### src/rtl/vga_timing_gen.sv
// vga_timing_gen: parametrised VGA raster timing generator.
//
// A clock divider produces a pixel advance strobe from clk. On each advance
// the horizontal counter steps and wraps, and the vertical counter steps on
// each horizontal wrap. Every output is a register loaded from the *next*
// counter values, so the markers line up with the counter values shown
// alongside them.
//
// Ports:
//   clk          system clock (single domain)
//   reset        asynchronous, active-high reset
//   enable       advance enable; low freezes counters, divider and levels
//   pix_stb      one-clk pulse on every pixel advance
//   hcount       current horizontal position   [CNT_W-1:0]
//   vcount       current vertical position     [CNT_W-1:0]
//   hsync        horizontal sync, asserted level = HS_POL
//   vsync        vertical sync, asserted level = VS_POL
//   de           data enable (inside the visible area)
//   line_start   one-clk pulse when hcount becomes 0
//   frame_start  one-clk pulse when (hcount,vcount) becomes (0,0)
//   frame_cnt    frames started since reset, wraps  [FRAME_W-1:0]
module vga_timing_gen #(
    parameter int unsigned H_ACTIVE = 640,
    parameter int unsigned H_FP     = 16,
    parameter int unsigned H_SYNC   = 96,
    parameter int unsigned H_BP     = 48,
    parameter int unsigned V_ACTIVE = 480,
    parameter int unsigned V_FP     = 10,
    parameter int unsigned V_SYNC   = 2,
    parameter int unsigned V_BP     = 33,
    parameter int unsigned CLK_DIV  = 4,
    parameter bit          HS_POL   = 1'b0,
    parameter bit          VS_POL   = 1'b0,
    parameter int unsigned CNT_W    = 10,
    parameter int unsigned FRAME_W  = 8
) (
    input  logic               clk,
    input  logic               reset,
    input  logic               enable,
    output logic               pix_stb,
    output logic [CNT_W-1:0]   hcount,
    output logic [CNT_W-1:0]   vcount,
    output logic               hsync,
    output logic               vsync,
    output logic               de,
    output logic               line_start,
    output logic               frame_start,
    output logic [FRAME_W-1:0] frame_cnt
);

    localparam int unsigned H_TOTAL = H_ACTIVE + H_FP + H_SYNC + H_BP;
    localparam int unsigned V_TOTAL = V_ACTIVE + V_FP + V_SYNC + V_BP;
    localparam int unsigned DIV_W   = (CLK_DIV > 1) ? $clog2(CLK_DIV) : 1;
    // Decode comparisons use one extra bit so that boundaries equal to
    // 2^CNT_W (no porches) are still representable.
    localparam int unsigned XW      = CNT_W + 1;

    localparam logic [CNT_W-1:0] H_LAST     = CNT_W'(H_TOTAL - 1);
    localparam logic [CNT_W-1:0] V_LAST     = CNT_W'(V_TOTAL - 1);
    localparam logic [DIV_W-1:0] DIV_RELOAD = DIV_W'(CLK_DIV - 1);

    localparam logic [XW-1:0] H_ACT_X  = XW'(H_ACTIVE);
    localparam logic [XW-1:0] HS_BEG_X = XW'(H_ACTIVE + H_FP);
    localparam logic [XW-1:0] HS_END_X = XW'(H_ACTIVE + H_FP + H_SYNC);
    localparam logic [XW-1:0] V_ACT_X  = XW'(V_ACTIVE);
    localparam logic [XW-1:0] VS_BEG_X = XW'(V_ACTIVE + V_FP);
    localparam logic [XW-1:0] VS_END_X = XW'(V_ACTIVE + V_FP + V_SYNC);

    // Reject parameter sets the counters cannot represent.
    if (CLK_DIV < 1) begin : g_bad_div
        $error("vga_timing_gen: CLK_DIV must be >= 1");
    end
    if ((longint'(H_TOTAL) - 1) > ((longint'(1) << CNT_W) - 1)) begin : g_bad_h
        $error("vga_timing_gen: H_TOTAL-1 does not fit in CNT_W bits");
    end
    if ((longint'(V_TOTAL) - 1) > ((longint'(1) << CNT_W) - 1)) begin : g_bad_v
        $error("vga_timing_gen: V_TOTAL-1 does not fit in CNT_W bits");
    end

    // State registers
    logic [DIV_W-1:0]   div_q,         div_d;
    logic [CNT_W-1:0]   hcount_q,      hcount_d;
    logic [CNT_W-1:0]   vcount_q,      vcount_d;
    logic               pix_stb_q,     pix_stb_d;
    logic               hsync_q,       hsync_d;
    logic               vsync_q,       vsync_d;
    logic               de_q,          de_d;
    logic               line_start_q,  line_start_d;
    logic               frame_start_q, frame_start_d;
    logic [FRAME_W-1:0] frame_cnt_q,   frame_cnt_d;

    logic          adv;
    logic [XW-1:0] hx;
    logic [XW-1:0] vx;
    logic          h_in_sync;
    logic          v_in_sync;

    // Divider and raster counters.
    always_comb begin
        div_d    = div_q;
        hcount_d = hcount_q;
        vcount_d = vcount_q;
        adv      = enable && (div_q == '0);

        if (adv) begin
            div_d = DIV_RELOAD;
        end else if (enable) begin
            div_d = div_q - DIV_W'(1);
        end

        if (adv) begin
            if (hcount_q == H_LAST) begin
                hcount_d = '0;
                vcount_d = (vcount_q == V_LAST) ? '0 : vcount_q + CNT_W'(1);
            end else begin
                hcount_d = hcount_q + CNT_W'(1);
            end
        end
    end

    // Output decode from the next counter values; with enable low the next
    // values equal the current ones, so the levels simply hold.
    always_comb begin
        hx        = {1'b0, hcount_d};
        vx        = {1'b0, vcount_d};
        h_in_sync = (hx >= HS_BEG_X) && (hx < HS_END_X);
        v_in_sync = (vx >= VS_BEG_X) && (vx < VS_END_X);

        pix_stb_d     = adv;
        de_d          = (hx < H_ACT_X) && (vx < V_ACT_X);
        hsync_d       = h_in_sync ? HS_POL : ~HS_POL;
        vsync_d       = v_in_sync ? VS_POL : ~VS_POL;
        line_start_d  = adv && (hcount_d == '0);
        frame_start_d = line_start_d && (vcount_d == '0);
        frame_cnt_d   = frame_start_d ? frame_cnt_q + FRAME_W'(1) : frame_cnt_q;
    end

    // Reset parks the raster on the last blanking position so the first
    // advance wraps straight into (0,0) and opens frame 1.
    always_ff @(posedge clk or posedge reset) begin
        if (reset) begin
            div_q         <= '0;
            hcount_q      <= H_LAST;
            vcount_q      <= V_LAST;
            pix_stb_q     <= 1'b0;
            hsync_q       <= ~HS_POL;
            vsync_q       <= ~VS_POL;
            de_q          <= 1'b0;
            line_start_q  <= 1'b0;
            frame_start_q <= 1'b0;
            frame_cnt_q   <= '0;
        end else begin
            div_q         <= div_d;
            hcount_q      <= hcount_d;
            vcount_q      <= vcount_d;
            pix_stb_q     <= pix_stb_d;
            hsync_q       <= hsync_d;
            vsync_q       <= vsync_d;
            de_q          <= de_d;
            line_start_q  <= line_start_d;
            frame_start_q <= frame_start_d;
            frame_cnt_q   <= frame_cnt_d;
        end
    end

    assign pix_stb     = pix_stb_q;
    assign hcount      = hcount_q;
    assign vcount      = vcount_q;
    assign hsync       = hsync_q;
    assign vsync       = vsync_q;
    assign de          = de_q;
    assign line_start  = line_start_q;
    assign frame_start = frame_start_q;
    assign frame_cnt   = frame_cnt_q;

endmodule

### config.mk
export PLATFORM = asap7
export DESIGN_NAME = vga_timing_gen
export DESIGN_NICKNAME = d
export VERILOG_FILES = /design/src/rtl/vga_timing_gen.sv
export SDC_FILE = /design/constraint.sdc
export NUM_CORES = 1
export LEC_CHECK = 0
export CAP_MARGIN = 25
export CORE_UTILIZATION = 45
export CORNER = TC
export CTS_BUF_LIST = BUFx4_ASAP7_75t_R
export DETAILED_ROUTE_END_ITERATION = 10
export DONT_BUFFER_PORTS = 1
export GPL_TIMING_DRIVEN = 1
export HOLD_SLACK_MARGIN = 3.0
export MAX_ROUTING_LAYER = M5
export PLACE_DENSITY_LB_ADDON = 0.15
export SYNTH_ARGS = -nofsm -noshare
export SYNTH_HDL_FRONTEND = slang
export SYNTH_SLANG_ARGS = --single-unit
### constraint.sdc
# times in ps, capacitances in fF
create_clock -name clk -period 462 [get_ports clk]
set_clock_uncertainty 15 [all_clocks]
set_input_delay 23.1 -clock clk [delete_from_list [all_inputs] [get_ports clk]]
set_output_delay 23.1 -clock clk [all_outputs]
set_load 0.5 [all_outputs]
==> flow_summary_export.csv <==
group,metric,value,unit
outcome,status,"finished clean",
sta,worstMarginPinSlew,119,ps
setup_path,rr_worst_depth,7,
power,vdd_drop_max,1.59,mV
sta,slew_violations,0,
route,drt-total-wl,528,um
power,pwr-share-clk,26.1,%
place,dp_hpwl,405,um
setup_path,arrival,461,ps
logic_synthesis,yosysTopAreaCellShare,43.6,%
power,p_int,0.139,mW
sta,slew_headroom,62.9,%
floorplanning,io_pins,37,
sta,finalCriticalPeriod,438,ps
clocking,cts_buffer_depth,2,
grt,grt_start_max_net_pins,37,
route,wl_per_cell,1.70,um
logic_synthesis,syn_area,31.3,um2
route,viasPerCell,6.13,
final_layout,stdcell_count,311,
setup_path,critPathMaxFanout,8,
logic_synthesis,ys_seq_elements,36,
sta,fmax,2280,MHz
floorplanning,core,66.9,um2
grt,grt_overflow_total,0,
setup_path,r2r-start,"hcount[3]",
sta,finalHoldViolCount,0,
final_layout,mostFrequentLayoutCells,"37 x INVx1, 36 x DFFASRHQNx1, 36 x TIEHIx1",
final_layout,multiInputGateArea,15.1,um2
min_path,worst_hold_path_type,"primary input to asynchronous set/reset pin",
logic_synthesis,syn_area_per_cell,0.153,um2
sta,period_share,94.8,%
place,dp_cells,298,
floorplanning,die_w,10.3,um
route,drtIter0Drc,35,
clocking,cts.root.buffer_cell,"BUFx4",
clocking,cts_buffers,5,
sta,hold-worst-slack,6.33,ps
floorplanning,fp.dieArea,107,um2
logic_synthesis,yosys_warnings,1,
power,swShare,34.4,%
clocking,cts.sinks,36,
logic_synthesis,netlist_instances,205,
setup_path,critPathLaunchType,"flop",
clocking,cts_htree_levels,2,
run,cap_violations,0,
route,postRouteAntennaNets,0,
route,drc_errors,0,
clocking,clock_latency,56,ps
floorplanning,rows,30,
final_layout,layout-drive-gt1-share,27.5,%
final_layout,seq_area,13.6,um2
clocking,cts_setup_buffers,0,
final_layout,area_growth,12.5,%
route,vias,1906,
clocking,clk_pin_slew_worst_paths,21,ps
logic_synthesis,ys_seq_area_share,43.6,%
sta,fin_setup_tns,0,ps
power,power_frac_seq,47.0,%
setup_path,required,485,ps
grt,grt_pass1_wl,869,um
final_layout,final_common_cell,"INVx1",
power,finalPower,0.212,mW
power,power_switching,0.0728,mW
place,gp_congestion,0.560,
grt,grtUsageTotal,8.18,%
route,drtPass1Iterations,3,
setup_path,r2r_slack,24,ps
logic_synthesis,synth.area.top_cells,"DFFASRHQNx1 44%, XNOR2x2 7.7%, INVx1 5.2%",
power,combPwrFrac,26.8,%
sta,rsz0062_at_grt,"no",
power,power_density,6010,nW/um2
power,leakagePower,26.1,nW
floorplanning,die_h,10.3,um
setup_path,r2r_end,"frame_cnt[4]",
grt,grt_pass1_vias,1770,
logic_synthesis,synth_top_cell_by_area,"DFFASRHQNx1",
final_layout,final_nets,253,
setup_path,critPathKind,"flop to flop",
clocking,cts_tree,"done",
logic_synthesis,ys.flop_type,"DFFASRHQNx1",
final_layout,n_fill_cell,371,
floorplanning,start_util,46.8,%
setup_path,endpoint_kind,"flop",
sta,setup_viol,0,
place,portBuffers,0,
final_layout,diodes,0,
logic_synthesis,synth_cell_types,38,
logic_synthesis,synthArstFlopShare,100,%
-- cells by family after synthesis --
kind of cell / synth area share, %
and+or+nand+nor: 30.8
xor gates and xnor gates: 10.5
buffers and inverters: 8.11
AOI/OAI and AO/OA: 6.80
other: 0.140
DFF: 43.6
-- metal layers --
metal  global-route usage, %  vias up  routed length (um)
M4                      2.66       20                  43
M3                      11.0       90                 228
M7                         -        -                   0
M1                         -      724                   -
M2                      15.4     1072                 234
M6                         -        0                   0
M5                      1.87        0                  21
-- synthesized netlist by cell type, types with 2 or more instances --
library cell and instances:
INVx1 37, DFFASRHQNx1 36, OR3x1 17, XNOR2x2 15, AND2x2 8, NOR2x1 8
OR5x1 8, OR4x1 7, NAND2x1 6, OR2x2 6, AND3x1 5, BUFx6f 5
XNOR2x1 5, NAND3x1 3, OA211x2 3, OA21x2 3, AND4x1 2, AND5x1 2
AO21x1 2, AO31x2 2, AOI21x1 2, NOR2x2 2, NOR3x1 2, NOR3x2 2
OAI21x1 2, OR2x4 2, OR3x2 2
-- worst max-delay path by stage --
| stage | from | to | slack [ps] | cells after the start |
|---|---|---|---|---|
| 5_1_grt | hcount[3] | frame_cnt[4] | 15 | 7 |
| 4_1_cts | hcount[4] | frame_cnt[4] | 25 | 7 |
| 3_5_place_dp | hcount[4] | frame_cnt[4] | 23 | 7 |
| 6_report | hcount[3] | frame_cnt[4] | 24 | 7 |
| 2_1_floorplan | hcount[0] | frame_cnt[4] | 65 | 9 |
| 3_3_place_gp | hcount[3] | frame_cnt[4] | 29 | 7 |
-- per-stage QoR --
stage	util (%)	worst slack [ps]	area [um2]
6_report	52.6	24.1	35.2
5_1_grt	52.6	14.6	35.2
4_1_cts	52.6	25.4	35.2
3_5_place_dp	51.0	23.2	34.1
3_3_place_gp	51.0	29.3	34.1
2_1_floorplan	-	64.6	32.8
-- registers in the layout, indices dropped and copies added (netlist names) --
register and flops:
de 1, div_q 2, frame_cnt 8, frame_start 1, hcount 10, hsync 1
line_start 1, pix_stb 1, vcount 10, vsync 1
-- worst max-delay path: stages (launching register included) --
cell	delay, ps
DFFASRHQNx1	67
OR5x1	88
NOR3x2	31
AND3x4	35
XNOR2x2	37
OR5x1	71
OR5x1	59
XNOR2x1	15
-- power groups by stage --
stage	clock (mW)	combinational (mW)	sequential, mW
6_report	0.0553	0.0568	0.0996
5_1_grt	0.0592	0.0607	0.101
4_1_cts	0.0563	0.0574	0.0998
3_5_place_dp	0	0.0549	0.102
3_3_place_gp	0	0.0548	0.102
2_1_floorplan	0	0.0497	0.101
-- final cells by class --
cell class	instances	share of cell area (%)
clock buffers	6	1.74
clock inverters	2	0.373
inverters	39	5.13
multi-input cells	124	42.8
flip-flops and latches	36	38.8
well taps	60	4.97
tie cells	36	4.47
repair buffers	8	1.78
-- repair_timing --
| item | CTS | global route |
|---|---|---|
| hold buffers | 5 | 0 |
| gates resized for setup | 0 | 0 |
| hold endpoints to repair | 41 | 0 |
Note: power is estimated with default switching activity, not from simulation.
